File: config.mk
export PLATFORM = ihp-sg13g2
export DESIGN_NAME = m_lsu
export DESIGN_NICKNAME = d
export VERILOG_FILES = /design/src/rtl/m_lsu.sv
export SDC_FILE = /design/constraint.sdc
export NUM_CORES = 1
export LEC_CHECK = 0
export BUFFER_PORTS_ARGS = -buffer_cell sg13g2_buf_4
export CORE_UTILIZATION = 52
export DETAILED_ROUTE_END_ITERATION = 6
export HOLD_SLACK_MARGIN = 0.08
export PLACE_DENSITY_LB_ADDON = 0.1
export SYNTH_ARGS = -nofsm -noshare
export SYNTH_HDL_FRONTEND = slang
export SYNTH_SLANG_ARGS = --single-unit
File: constraint.sdc
create_clock -name clk -period 1.9 [get_ports clk]
set_input_delay 0.19 -clock clk [delete_from_list [all_inputs] [get_ports clk]]
set_output_delay 0.19 -clock clk [all_outputs]
set_load 0.02 [all_outputs]
File: src/rtl/m_lsu.sv
// m_lsu: M-stage load/store unit.
// Accepts one memory request at a time from the pipeline and drives it onto a
// req/ack data bus (DM plus two timers). It builds byte enables and replicated
// store data, extends load data, and reports address and bus-timeout errors.
// The pipeline is held through `stall` until the response pulse.
module m_lsu #(
  parameter logic [31:0] DM_BEGIN  = 32'h0000_0000,
  parameter logic [31:0] DM_END    = 32'h0000_2FFF,
  parameter logic [31:0] TC1_BEGIN = 32'h0000_7F00,
  parameter logic [31:0] TC1_END   = 32'h0000_7F0B,
  parameter logic [31:0] TC2_BEGIN = 32'h0000_7F10,
  parameter logic [31:0] TC2_END   = 32'h0000_7F1B,
  parameter int unsigned TIMEOUT   = 16
) (
  input  logic        clk,
  input  logic        reset,
  input  logic        req_valid,
  input  logic [3:0]  op,
  input  logic [31:0] addr,
  input  logic [31:0] wdata,
  input  logic        ov,
  input  logic        flush,
  output logic        req_ready,
  output logic        stall,
  output logic        m_data_req,
  output logic [31:0] m_data_addr,
  output logic [31:0] m_data_wdata,
  output logic [3:0]  m_data_byteen,
  input  logic        m_data_ack,
  input  logic [31:0] m_data_rdata,
  output logic        resp_valid,
  output logic [31:0] rdata,
  output logic        exc_adel,
  output logic        exc_ades,
  output logic        exc_bus
);

  // FSM encoding
  localparam logic [1:0] S_IDLE = 2'd0;
  localparam logic [1:0] S_BUS  = 2'd1;
  localparam logic [1:0] S_DONE = 2'd2;

  // Operation codes
  localparam logic [3:0] OP_LW  = 4'd1;
  localparam logic [3:0] OP_LH  = 4'd2;
  localparam logic [3:0] OP_LHU = 4'd3;
  localparam logic [3:0] OP_LB  = 4'd4;
  localparam logic [3:0] OP_LBU = 4'd5;
  localparam logic [3:0] OP_SW  = 4'd6;
  localparam logic [3:0] OP_SH  = 4'd7;
  localparam logic [3:0] OP_SB  = 4'd8;

  // Wait counter: wide enough for TIMEOUT-1, which is where it stops
  localparam int unsigned    CW       = $clog2(TIMEOUT);
  localparam logic [CW-1:0]  CNT_LAST = CW'(TIMEOUT - 1);

  // State and registered outputs
  logic [1:0]    r_state;
  logic [3:0]    r_op;
  logic [1:0]    r_off;
  logic [CW-1:0] r_cnt;
  logic          r_req;
  logic [31:0]   r_addr;
  logic [31:0]   r_wdata;
  logic [3:0]    r_byteen;
  logic          r_resp_valid;
  logic [31:0]   r_rdata;
  logic          r_adel;
  logic          r_ades;
  logic          r_bus;

  // Request decode
  logic        w_is_load;
  logic        w_is_store;
  logic        w_valid_op;
  logic        w_in_dm;
  logic        w_in_tc1;
  logic        w_in_tc2;
  logic        w_in_tc;
  logic        w_misalign;
  logic        w_timer_bad;
  logic        w_cnt_reg;
  logic        w_err;
  logic [3:0]  w_byteen;
  logic [31:0] w_wdata;

  // Load extension
  logic [7:0]  w_byte;
  logic [15:0] w_half;
  logic [31:0] w_ext;

  // Classify the live request and evaluate address errors
  always_comb begin
    w_is_load  = 1'b0;
    w_is_store = 1'b0;
    case (op)
      OP_LW, OP_LH, OP_LHU, OP_LB, OP_LBU: w_is_load  = 1'b1;
      OP_SW, OP_SH, OP_SB:                 w_is_store = 1'b1;
      default: ;
    endcase
    w_valid_op = w_is_load | w_is_store;

    // Offset-from-base compares avoid always-true checks when a base is zero
    w_in_dm  = ((addr - DM_BEGIN)  <= (DM_END  - DM_BEGIN));
    w_in_tc1 = ((addr - TC1_BEGIN) <= (TC1_END - TC1_BEGIN));
    w_in_tc2 = ((addr - TC2_BEGIN) <= (TC2_END - TC2_BEGIN));
    w_in_tc  = w_in_tc1 | w_in_tc2;

    w_misalign = 1'b0;
    case (op)
      OP_LW, OP_SW:         w_misalign = (addr[1:0] != 2'b00);
      OP_LH, OP_LHU, OP_SH: w_misalign = addr[0];
      default: ;
    endcase

    // Timers only accept full-word accesses; their count register is read-only
    w_timer_bad = w_in_tc && (op != OP_LW) && (op != OP_SW);
    w_cnt_reg   = w_is_store &&
                  (((addr - TC1_BEGIN) == 32'd8) || ((addr - TC2_BEGIN) == 32'd8));

    w_err = w_misalign | ~(w_in_dm | w_in_tc) | w_timer_bad | ov | w_cnt_reg;
  end

  // Byte enables and lane-replicated store data for the live request
  always_comb begin
    w_byteen = '0;
    w_wdata  = '0;
    case (op)
      OP_SW: begin
        w_byteen = 4'b1111;
        w_wdata  = wdata;
      end
      OP_SH: begin
        w_byteen = addr[1] ? 4'b1100 : 4'b0011;
        w_wdata  = {2{wdata[15:0]}};
      end
      OP_SB: begin
        w_byteen = 4'b0001 << addr[1:0];
        w_wdata  = {4{wdata[7:0]}};
      end
      default: ;
    endcase
  end

  // Select and extend the returned word using the op/offset latched at accept
  always_comb begin
    case (r_off)
      2'd0:    w_byte = m_data_rdata[7:0];
      2'd1:    w_byte = m_data_rdata[15:8];
      2'd2:    w_byte = m_data_rdata[23:16];
      default: w_byte = m_data_rdata[31:24];
    endcase
    w_half = r_off[1] ? m_data_rdata[31:16] : m_data_rdata[15:0];

    w_ext = '0;
    case (r_op)
      OP_LW:  w_ext = m_data_rdata;
      OP_LH:  w_ext = {{16{w_half[15]}}, w_half};
      OP_LHU: w_ext = {16'h0000, w_half};
      OP_LB:  w_ext = {{24{w_byte[7]}}, w_byte};
      OP_LBU: w_ext = {24'h00_0000, w_byte};
      default: ;
    endcase
  end

  // Control FSM with registered bus and response outputs
  always_ff @(posedge clk or negedge reset) begin
    if (!reset) begin
      r_state      <= S_IDLE;
      r_op         <= '0;
      r_off        <= '0;
      r_cnt        <= '0;
      r_req        <= 1'b0;
      r_addr       <= '0;
      r_wdata      <= '0;
      r_byteen     <= '0;
      r_resp_valid <= 1'b0;
      r_rdata      <= '0;
      r_adel       <= 1'b0;
      r_ades       <= 1'b0;
      r_bus        <= 1'b0;
    end else begin
      r_resp_valid <= 1'b0;
      if (flush) begin
        // Abort whatever is in flight; any pending response is dropped
        r_state <= S_IDLE;
        r_req   <= 1'b0;
        r_adel  <= 1'b0;
        r_ades  <= 1'b0;
        r_bus   <= 1'b0;
      end else begin
        case (r_state)
          S_IDLE: begin
            if (req_valid && w_valid_op) begin
              if (w_err) begin
                r_adel       <= w_is_load;
                r_ades       <= w_is_store;
                r_rdata      <= '0;
                r_resp_valid <= 1'b1;
                r_state      <= S_DONE;
              end else begin
                r_addr   <= {addr[31:2], 2'b00};
                r_byteen <= w_byteen;
                r_wdata  <= w_wdata;
                r_op     <= op;
                r_off    <= addr[1:0];
                r_cnt    <= '0;
                r_req    <= 1'b1;
                r_state  <= S_BUS;
              end
            end
          end
          S_BUS: begin
            if (m_data_ack) begin
              r_rdata      <= w_ext;
              r_req        <= 1'b0;
              r_resp_valid <= 1'b1;
              r_state      <= S_DONE;
            end else if (r_cnt == CNT_LAST) begin
              r_bus        <= 1'b1;
              r_rdata      <= '0;
              r_req        <= 1'b0;
              r_resp_valid <= 1'b1;
              r_state      <= S_DONE;
            end else begin
              r_cnt <= r_cnt + CW'(1);
            end
          end
          S_DONE: begin
            r_adel  <= 1'b0;
            r_ades  <= 1'b0;
            r_bus   <= 1'b0;
            r_state <= S_IDLE;
          end
          default: r_state <= S_IDLE;
        endcase
      end
    end
  end

  assign req_ready     = (r_state == S_IDLE);
  assign stall         = req_valid && w_valid_op && (r_state != S_DONE);
  assign m_data_req    = r_req;
  assign m_data_addr   = r_addr;
  assign m_data_wdata  = r_wdata;
  assign m_data_byteen = r_byteen;
  assign resp_valid    = r_resp_valid;
  assign rdata         = r_rdata;
  assign exc_adel      = r_adel;
  assign exc_ades      = r_ades;
  assign exc_bus       = r_bus;

endmodule

After elaboration in Yosys (flattened, before gate mapping)
Index checks and enable logic that the tools add are counted.
Word-level totals
  register bits: 115
  bits in latches: 0
  memory bits (writable): 0
  ROM bits: 0
  input port bits: 106
  output and inout bits: 107
  logic and storage cells: 138
  memories: 0
Cells by class
  $add $sub $neg: 3
  multipliers: 0
  div/mod/pow operators: 0
  magnitude comparators: 3
  equal/unequal tests: 35
  shift operators: 1
  multiplexer cells: 49
  bitwise gates (word level): 10
  reductions and logical operators: 24
Operators with widths (number)
  case mux 32 bit (5 select lines): 1
  2-to-1 mux 32 bit: 4
  case mux 32 bit (3 select lines): 1
  equality test 32 x 4 -> 1 bit, second input constant: 2
  less-or-equal comparator 32 x 4 -> 1 bit, second input constant: 2
  case mux 32 bit (2 select lines): 1
  subtractor 32 x 15 -> 32 bit, second input constant: 2
  less-or-equal comparator 32 x 14 -> 1 bit, second input constant: 1
  equality test 4 x 3 -> 1 bit, second input constant: 6
  case mux 8 bit (3 select lines): 1
  2-to-1 mux 1 bit: 21
  2-to-1 mux 4 bit: 5
  equality test 4 x 2 -> 1 bit, second input constant: 4
  2-to-1 mux 16 bit: 1
  != test 3 bit, second input constant: 4
  case mux 1 bit (2 select lines): 6
  case mux 4 bit (3 select lines): 1
  2-to-1 mux 2 bit: 5
  nonzero test 3 bit: 3
  equality test 4 x 1 -> 1 bit, second input constant: 2
  equality test 4 bit, second input constant: 2
  != test 2 bit, second input constant: 4
  case mux 4 bit (2 select lines): 1
  AND reduction 4 bit: 2
  23 further kinds: 43

Depth between registers and ports, before layout
Gate-level depths: netlist (run 1).
  word-level depth: 13
  depth in mapped cells: 11
  mapped depth without buffers: 6

Least setup slack after synthesis (run 1)
OpenSTA, ideal clock, no wires.
  path kind: input-to-reg
  start point: in op[1]
  end point: reg r_op[0]
  data arrival time: 1.363 ns
  required time: 1.781 ns
  slack: 0.418 ns
  stages on the path: 11
  buffers on the path: 5
  cells stage by stage: buf_4 or3_1 buf_4 o21ai_1 buf_4 a21oi_2 o21ai_1 nor4_2 buf_8 buf_8 mux2_1
On the way
  longest elaborated chain between the ends: 9
Ends and longest elaborated chain
  from (decl): RTL line 18  | input logic [3:0] op,
  equality test 4 x 3 -> 1 bit, or another cell as far along: RTL line 96, 110
  OR reduction 3 bit / OR reduction 2 bit (equally long branches): RTL line 110  | case (op)
  case mux 1 bit (2 select lines): RTL line 110
  OR 1 bit (4 in series): RTL line 121  | w_err = w_misalign | ~(w_in_dm | w_in_tc) | w_timer_bad | ov | w_cnt_reg;
  NOT 1 bit (no source line)
  AND reduction 4 bit (no source line) (*)
  to (signal assigned): RTL line 205  | r_op <= op;
  to (decl): RTL line 59  | logic [3:0] r_op;
Mark *: on every way between the ends. The rest lies on a longest branch, timed or not.
A chain may end at the register's enable or synchronous reset.

Final worst setup path (run 1)
  start point: in op[1]
  end point: reg r_addr[6] (netlist: m_data_addr[6])
On the way
  longest elaborated chain between the ends: 9
Ends and longest elaborated chain
  equality test 4 x 3 -> 1 bit, or another cell as far along: RTL line 96, 110
  OR reduction 3 bit / OR reduction 2 bit (equally long branches): RTL line 110
  case mux 1 bit (2 select lines): RTL line 110
  OR 1 bit (4 in series): RTL line 121
  NOT 1 bit (no source line)
  AND reduction 4 bit (no source line) (*)
  to (signal assigned): RTL line 202  | r_addr <= {addr[31:2], 2'b00};
  to (decl): RTL line 63  | logic [31:0] r_addr;
Marked as above.

==> impl_metrics.toml, run 1 <==
[status]
status = "finished with violations"
violations = "max-fanout violations"

[cts]
clock_path_buffers = 3
clkTransAtPathRegs_ns = 0.02
cts_root_buffer = "buf_8"
h-tree-depth = 5
clock_latency_ns = 0.36
cts-buffers-inserted = 49
cts.sinks = 115
tritoncts = "built"
cts-resized-gates = 0

[worst_setup_path]
crit_type = "input pin to flop"
arrival_ns = 1.95
start_kind = "input pin"
crit_fanout = 8
critical_path.startpoint = "op[1]"
crit_path_end_kind = "flop"
r2r_slack_ns = 0.39
timing.rr.end = "rdata[6]"
required_ns = 2.14
r2r_cells = 6
crit_path_end = "m_data_addr[6]"
r2r-start = "r_off[1]"

[global_route]
grt_pass1_vias = 5531
grt_pass1_wl_um = 39700
antenna_found_initial = 0
overflow = 0
grtUsageTotal_pct = 11.2
grt_max_degree = 17

[route]
wirelength_um = 25900
avgViaCountPerCell = 5.83
via_count = 5191
drtAntennaViolNets = 0
drc = 0
drt_pass1_iterations = 4
wl_per_cell_um = 29.1
drt_iter0_drc = 286

[cells_and_area]
nets = 985
antenna-diode-count = 0
syn2layout_area_growth_pct = 51.0
final_cells = 890
drive_gt1_share_pct = 30.4

[yosys]
ys_ff_latch = 115
syn-instance-count = 553
synth_top_area_share_pct = 54.4
ys_warn_count = 1
synth.distinct_cells = 31
synth_top_cell_by_area = "dfrbpq_1"
synthesis.area_mm2 = 0.0104
synthFlopType = "dfrbpq_1"
avgSynthCellArea_um2 = 18.7
synthTopCellsByArea = "dfrbpq_1 54%, mux2_1 11%, a21oi_1 4.5%"
ys_seq_area_share_pct = 54.4

[die]
rows = 36
start_util_pct = 54.2
dieArea_mm2 = 0.0310
tap_cells = 0
coreArea_mm2 = 0.0191
die_h_um = 176
die_w_um = 176
pin_count = 213

[sta]
finalCritPeriodShare_pct = 90.0
finalSetupTns_ns = 0
finalHoldViolCount = 0
finalSetupViolCount = 0
fin_crit_ns = 1.71
rsz0062_at_grt = "false"
fin_skew_ns = 0.00573
fmax_ghz = 0.585
drv_fanout = 1
worst_pin_slew_ns = 0.477
drv_slew = 0
maxSlewHeadroom_pct = 81.0

[power]
total_power_mw = 7.11
p_leak_nw = 387
irDropWorstVdd_v = 0.00812
pwr_density_cell_mw_per_mm2 = 454

[worst_hold_path]
hold_class = "input pin to flop"

[flow_run]
drv_cap = 0

[placement]
dp.cells = 788
gp_congestion = 0.541
dp_hpwl_um = 20400
io_buffers = 210
==> worst max-delay path, stage by stage <==
cell	delay, ns
dlygate4sd3_1	0.36
buf_4	0.12
or3_1	0.14
o21ai_1	0.12
a21oi_2	0.08
o21ai_1	0.06
buf_2	0.10
nor4_2	0.15
buf_2	0.17
buf_1	0.23
mux2_1	0.21
==> cells in the final DEF (no fill, tap or decap) <==
| master | Yosys | layout |
|---|---|---|
| nand3b_1 | 2 | 2 |
| a21oi_1 | 51 | 51 |
| buf_1 | 24 | 58 |
| a21oi_2 | 1 | 1 |
| nand3_1 | 8 | 8 |
| mux2_1 | 65 | 65 |
| tielo | 1 | 2 |
| dfrbpq_1 | 115 | 115 |
| nor3_1 | 7 | 7 |
| buf_8 | 7 | 33 |
| buf_16 | 0 | 16 |
| a221oi_1 | 3 | 3 |
| a22oi_1 | 32 | 32 |
| dlygate4sd3_1 | 0 | 37 |
| nor2_1 | 19 | 19 |
| nor4_1 | 6 | 6 |
| and3_1 | 1 | 1 |
| buf_4 | 7 | 211 |
| mux4_1 | 1 | 1 |
| and2_1 | 15 | 15 |
| nor4_2 | 1 | 1 |
| or4_1 | 1 | 1 |
| nand4_1 | 1 | 1 |
| nand2b_1 | 7 | 7 |
| buf_2 | 3 | 9 |
| or3_1 | 2 | 2 |
| nor2b_1 | 34 | 34 |
| or2_1 | 5 | 5 |
| o21ai_1 | 21 | 21 |
| nand2_1 | 45 | 45 |
| a21o_1 | 36 | 36 |
| inv_1 | 30 | 43 |
| and4_1 | 2 | 2 |
==> stage by stage <==
step | cell area (um2) | worst slack (ns) | utilization, % | hold WS, ns
floorplan | 10400 | 0.418 | - | 0.287
detailed placement | 13400 | 0.0547 | 70.3 | 0.270
finish | 15600 | 0.191 | 81.8 | 0.101
global route | 15600 | 0.101 | 81.8 | 0.0835
CTS | 15600 | 0.103 | 81.6 | 0.0801
global placement | 13400 | 0.173 | 70.3 | 0.269
==> how the worst min path moves through the flow <==
stage                startpoint         endpoint  slack, ns  cells past startpoint
2_1_floorplan             reset         exc_adel       0.29                      0
3_3_place_gp    m_data_addr[16]  m_data_addr[16]       0.27                      1
3_5_place_dp    m_data_addr[17]  m_data_addr[17]       0.27                      1
4_1_cts        m_data_rdata[24]        rdata[24]       0.08                      4
5_1_grt        m_data_rdata[18]        rdata[18]       0.08                      4
6_report       m_data_rdata[31]        rdata[31]       0.10                      4
==> timing repair <==
action                                  in CTS  in global routing
endpoints found under the setup margin       0                  1
setup buffers                                0                  3
hold buffers                                37                  0
hold endpoints to repair                    42                  0
==> cell families after synthesis <==
family / share of synthesized area [%]
AND/OR/NAND/NOR: 13.1
AO/OA/AOI/OAI: 14.6
buffers and inverters: 6.09
multiplexers: 11.7
other: 0.0700
flip-flops: 54.4
==> where the power goes <==
part / switching [mW] / internal [mW]
clock: 0.975 / 2.51
sequential: 0.00174 / 3.28
combinational: 0.148 / 0.195
total: 1.12 / 5.99
==> flip-flops by register name, indices dropped and copies added (netlist names) <==
| register | count |
|---|---|
| m_data_wdata | 32 |
| resp_valid | 1 |
| r_off | 2 |
| r_op | 4 |
| r_cnt | 4 |
| m_data_byteen | 4 |
| r_state | 2 |
| m_data_addr | 30 |
| exc_bus | 1 |
| m_data_req | 1 |
| exc_ades | 1 |
| rdata | 32 |
| exc_adel | 1 |
==> per-layer routing <==
| layer | wire length, um | global-route usage [%] | up-vias |
|---|---|---|---|
| Metal5 | 12 | 0 | - |
| Metal3 | 11000 | 16.4 | 117 |
| Metal4 | 623 | 0.0437 | 2 |
| Metal1 | - | - | 2686 |
| Metal2 | 14300 | 30.0 | 2386 |
==> cell type report <==
cell class	instances	area [um2]
clock buffers	49	1500
multi-input cells	366	4090
clock inverters	13	70.8
inverters	30	163
flip-flops and latches	115	5630
repair buffers	315	4170
tie cells	2	14.5
fillers	669	3490
==> synthesized netlist by cell type, types with 6 or more instances <==
| master | count |
|---|---|
| nor4_1 | 6 |
| and2_1 | 15 |
| nor2b_1 | 34 |
| mux2_1 | 65 |
| nand3_1 | 8 |
| buf_1 | 24 |
| o21ai_1 | 21 |
| buf_8 | 7 |
| nand2b_1 | 7 |
| nor2_1 | 19 |
| a21o_1 | 36 |
| inv_1 | 30 |
| a22oi_1 | 32 |
| buf_4 | 7 |
| nand2_1 | 45 |
| nor3_1 | 7 |
| dfrbpq_1 | 115 |
| a21oi_1 | 51 |
(Power assumes the default switching activity.)
==> inputs of run 2 (changes only) <==
CORE_ASPECT_RATIO = 2   (was default)
CTS_CLUSTER_DIAMETER = 100   (was default)
RECOVER_POWER = 100   (was default)
==> impl_metrics.toml, run 2 (same netlist as run 1, synthesis figures left out) <==
[cells_and_area]
antenna-diode-count = 0
nets = 975
multiInputGateArea_mm2 = 0.00409
final_common_cell = "buf_1"
ff_latch_area_mm2 = 0.00563
final_cell_area_mm2 = 0.0147
drive_gt1_share_pct = 18.6
syn2layout_area_growth_pct = 42.0
n_fill_cell = 799
layout_common_cells = "165 x buf_1, 115 x dfrbpq_1, 105 x buf_4"

[status]
status = "finished with violations"
violations = "max-fanout violations"

[cts]
clock_latency_ns = 0.36
cts_setup_buffers = 0
cts_root_buffer = "buf_8"
clkTransAtPathRegs_ns = 0.02
clock_path_buffers = 3
cts.sinks = 115
cts-buffers-inserted = 49
tritoncts = "built"
h-tree-depth = 5

[die]
start_util_pct = 53.1
rows = 52
dieArea_mm2 = 0.0316
pin_count = 213
coreArea_mm2 = 0.0195
die_h_um = 235
tap_cells = 0
die_w_um = 135

[route]
wirelength_um = 29000
drc = 0
via_count = 5440
drt_pass1_iterations = 5
drtAntennaViolNets = 0
avgViaCountPerCell = 6.18
drt_iter0_drc = 462
wl_per_cell_um = 32.9

[sta]
drv_slew = 0
fin_skew_ns = 0.00846
finalSetupViolCount = 0
rsz0062_at_grt = "false"
finalCritPeriodShare_pct = 96.0
finalHoldViolCount = 0
maxSlewHeadroom_pct = 80.9
worst_pin_slew_ns = 0.480
holdWs_ns = 0.102
fin_crit_ns = 1.82
fmax_ghz = 0.548
drv_fanout = 1

[placement]
io_buffers = 210
placed_area_mm2 = 0.0135
dp_hpwl_um = 22500
gp_congestion = 0.622

[flow_run]
drv_cap = 0

[worst_setup_path]
crit_path_end_kind = "flop"
crit_path_cell_trace = "dlygate4sd3_1 -> buf_4 -> nor2b_1 -> and4_1 -> a21o_1 -> o21ai_1 -> nor4_2 -> buf_2 -> buf_2 -> mux2_1"
required_ns = 2.14
crit_cells = 10
crit_slowest_cell = "dlygate4sd3_1"
arrival_ns = 2.06
crit_fanout = 8
crit_type = "input pin to flop"
critPathMaxStageDelay_ns = 0.36
critPathBufInv = 4
crit_path_frequent_cell = "buf_2"
r2r_cells = 6
start_kind = "input pin"
critPathTopFamily = "buffers and inverters"

[global_route]
grt_pass1_wl_um = 42800
grt_max_degree = 17
grtUsageTotal_pct = 12.5
grt_pass1_vias = 5536
antenna_found_initial = 0
overflow = 0

[worst_hold_path]
whs_path_depth = 4
hold_class = "input pin to flop"

[power]
pwr_density_cell_mw_per_mm2 = 484
total_power_mw = 7.12
p_leak_nw = 434
irDropWorstVdd_v = 0.0101
## run 2: area by class of cell
class	instances	area share [%]
clock buffers	49	10.2
tie cells	2	0.0986
flip-flops and latches	115	38.3
clock inverters	13	0.481
inverters	30	1.11
multi-input cells	366	27.8
repair buffers	305	22.0
## run 2: final timing paths
kind                                  start               end  slack [ns]
setup / recovery                   addr[10]   m_data_wdata[4]        0.08
setup reg to reg                    r_op[1]          rdata[3]        0.50
max in group asynchronous             reset   m_data_addr[16]        1.08
min in group asynchronous             reset  m_data_wdata[25]        0.28
hold / removal             m_data_rdata[17]         rdata[17]        0.10
hold reg to reg             m_data_addr[18]   m_data_addr[18]        0.27
## run 2: what timing repair did
item / 4_1_cts / 5_1_grt
gates resized for setup: 0 / 2
endpoints found under the hold margin: 28 / 0
hold buffers: 27 / 0
setup endpoints to repair: 0 / 4
## run 2: tightest hold or removal path, stage by stage
cell and delay (ns):
buf_4 0.06, nand2_1 0.03, a21oi_1 0.06, a21o_1 0.08
## run 2: power breakdown
part / internal (mW) / switching, mW
clock: 2.51 / 0.998
sequential: 3.28 / 0.00178
combinational: 0.177 / 0.152
## run 2: through the flow
| stage | instances | utilization [%] | worst slack (ns) | setup TNS [ns] |
|---|---|---|---|---|
| 6_report | 880 | 75.3 | 0.0759 | 0 |
| 3_3_place_gp | 790 | 68.9 | 0.0647 | 0 |
| 3_5_place_dp | 791 | 69.0 | -0.0387 | -0.314 |
| 4_1_cts | 880 | 79.3 | 0.0920 | 0 |
| 2_1_floorplan | 554 | - | 0.418 | 0 |
| 5_1_grt | 880 | 75.3 | 0.000995 | 0 |
## run 2: metal layers
| metal | vias to the layer above | share of wire [%] | global-route usage, % | routed length [um] |
|---|---|---|---|---|
| Metal2 | 2559 | 52 | 33.0 | 15000 |
| Metal1 | 2666 | - | - | - |
| Metal5 | - | 0.017 | 0 | 5 |
| Metal3 | 213 | 41 | 17.0 | 11800 |
| Metal4 | 2 | 7.6 | 1.78 | 2200 |
==> inputs of run 3 (changes only) <==
==> constraint.sdc (replaced) <==
create_clock -name clk -period 1.9 [get_ports clk]
set_input_delay 0.285 -clock clk [delete_from_list [all_inputs] [get_ports clk]]
set_output_delay 0.285 -clock clk [all_outputs]
set_load 0.02 [all_outputs]
==> impl_metrics.toml, run 3 (same netlist as run 1, synthesis figures left out) <==
[global_route]
grt.metal4_usage_pct = 1.94
metal3_usage_pct = 16.6
top_usage_layer = "Metal2"
antenna_found_initial = 0
grt_max_degree = 17
grtUsageTotal_pct = 12.1
grt_pass1_vias = 5466
overflow = 0
grt_util_metal2_pct = 31.4
grt_pass1_wl_um = 41200

[sta]
finalCritPeriodShare_pct = 85.6
drv_fanout = 1
fin_crit_ns = 1.63
finalHoldViolCount = 0
finalSetupViolCount = 0
rsz0062_at_grt = "false"
finalSetupTns_ns = 0
fin_skew_ns = 0.0118
drv_slew = 0
maxSlewHeadroom_pct = 80.4
fin_ws_ns = 0.274
worst_pin_slew_ns = 0.491
fmax_ghz = 0.615

[worst_hold_path]
whs_path_depth = 2
whs_endpoint = "m_data_addr[4]"
hold_class = "input pin to flop"
worstHoldStart = "addr[4]"

[worst_setup_path]
critPathMaxStageDelay_ns = 0.29
crit_path_end_kind = "flop"
timing.rr.end = "rdata[3]"
r2r_slack_ns = 0.42
r2r_cells = 8
start_kind = "input pin"
r2r-start = "r_cnt[2]"
crit_slowest_cell = "nor4_1"
arrival_ns = 1.87
required_ns = 2.14
crit_type = "input pin to flop"
crit_fanout = 8
crit_path_cell_trace = "buf_4 -> and2_1 -> nor4_1 -> a21o_1 -> o21ai_1 -> nor4_1 -> buf_2 -> buf_2 -> mux2_1"

[die]
dieArea_mm2 = 0.0316
start_util_pct = 53.1
pin_count = 213
tap_cells = 0
rows = 52
die_h_um = 235
coreArea_mm2 = 0.0195
die_w_um = 135

[cells_and_area]
final_cell_area_mm2 = 0.0143
final_common_cell = "buf_1"
syn2layout_area_growth_pct = 37.9
antenna-diode-count = 0
layout_common_cells = "170 x buf_1, 115 x dfrbpq_1, 104 x buf_4"
post-route-util_pct = 73.2
nets = 951
n_fill_cell = 890
multiInputGateArea_mm2 = 0.00408
drive_gt1_share_pct = 18.8
ff_latch_area_mm2 = 0.00563

[placement]
placed_area_mm2 = 0.0135
place_ws_ns = 0.00357
io_buffers = 210
gp_congestion = 0.606
dp_hpwl_um = 22700

[cts]
clkTransAtPathRegs_ns = 0.02
ctsHoldBuffers = 0
cts-buffers-inserted = 49
clock_latency_ns = 0.36
tritoncts = "built"
cts_root_buffer = "buf_8"
cts_setup_buffers = 0
cts-resized-gates = 0
h-tree-depth = 5
cts.sinks = 115
clock_path_buffers = 3

[status]
status = "finished with violations"
violations = "max-fanout violations"

[route]
avgViaCountPerCell = 6.17
drt_iter0_drc = 448
wl_per_cell_um = 32.6
via_count = 5284
wirelength_um = 27900
drtAntennaViolNets = 0
drc = 0
drt_pass1_iterations = 4

[power]
p_leak_nw = 438
irDropWorstVdd_v = 0.00607
pwr_density_cell_mw_per_mm2 = 494

[flow_run]
drv_cap = 0
[run 3: cell count changes in the layout (fill, tap and decap cells not counted)]
cell | previous run | this run
dlygate4sd3_1 | 27 | 0
buf_1 | 165 | 170
buf_2 | 8 | 6
buf_4 | 105 | 104
buf_8 | 33 | 34
nor4_1 | 6 | 7
nor4_2 | 1 | 0
[run 3: area by class of cell]
type	count	share of cell area [%]
Sequential cell	115	39.4
Multi-Input combinational cell	366	28.6
Timing Repair Buffer	281	19.7
Clock buffer	49	10.5
Inverter	30	1.14
Clock inverter	13	0.495
Tie cell	2	0.102
[run 3: critical path: cells and delay by family]
| kind | cells | cell delay (ns) |
|---|---|---|
| AO/OA/AOI/OAI | 2 | 0.33 |
| buffers and inverters | 3 | 0.44 |
| multiplexers | 1 | 0.18 |
| AND/OR/NAND/NOR | 3 | 0.62 |
[run 3: worst max path at each step]
stage / from / endpoint / depth (start not counted)
2_1_floorplan: op[1] / r_op[0] / 11
3_3_place_gp: op[1] / rdata[4] / 9
3_5_place_dp: op[1] / rdata[6] / 9
4_1_cts: addr[3] / m_data_wdata[30] / 9
5_1_grt: addr[3] / m_data_addr[20] / 10
6_report: addr[3] / m_data_wdata[20] / 9
[run 3: per-stage QoR]
stage	hold WS [ns]	instances	total power, mW
detailed placement	0.272	794	3.60
finish	0.120	856	7.06
global route	0.0979	856	7.23
CTS	0.102	856	7.08
floorplan	0.292	554	3.40
global placement	0.269	794	3.60
[run 3: routing by layer]
layer / up-vias / routed length [um]
Metal5: - / 3
Metal2: 2481 / 14500
Metal4: 2 / 1780
Metal3: 177 / 11600
Metal1: 2624 / -
[run 3: power by group]
| part | internal (mW) | switching, mW |
|---|---|---|
| logic | 0.149 | 0.146 |
| registers | 3.28 | 0.00174 |
| clock network | 2.51 | 0.969 |
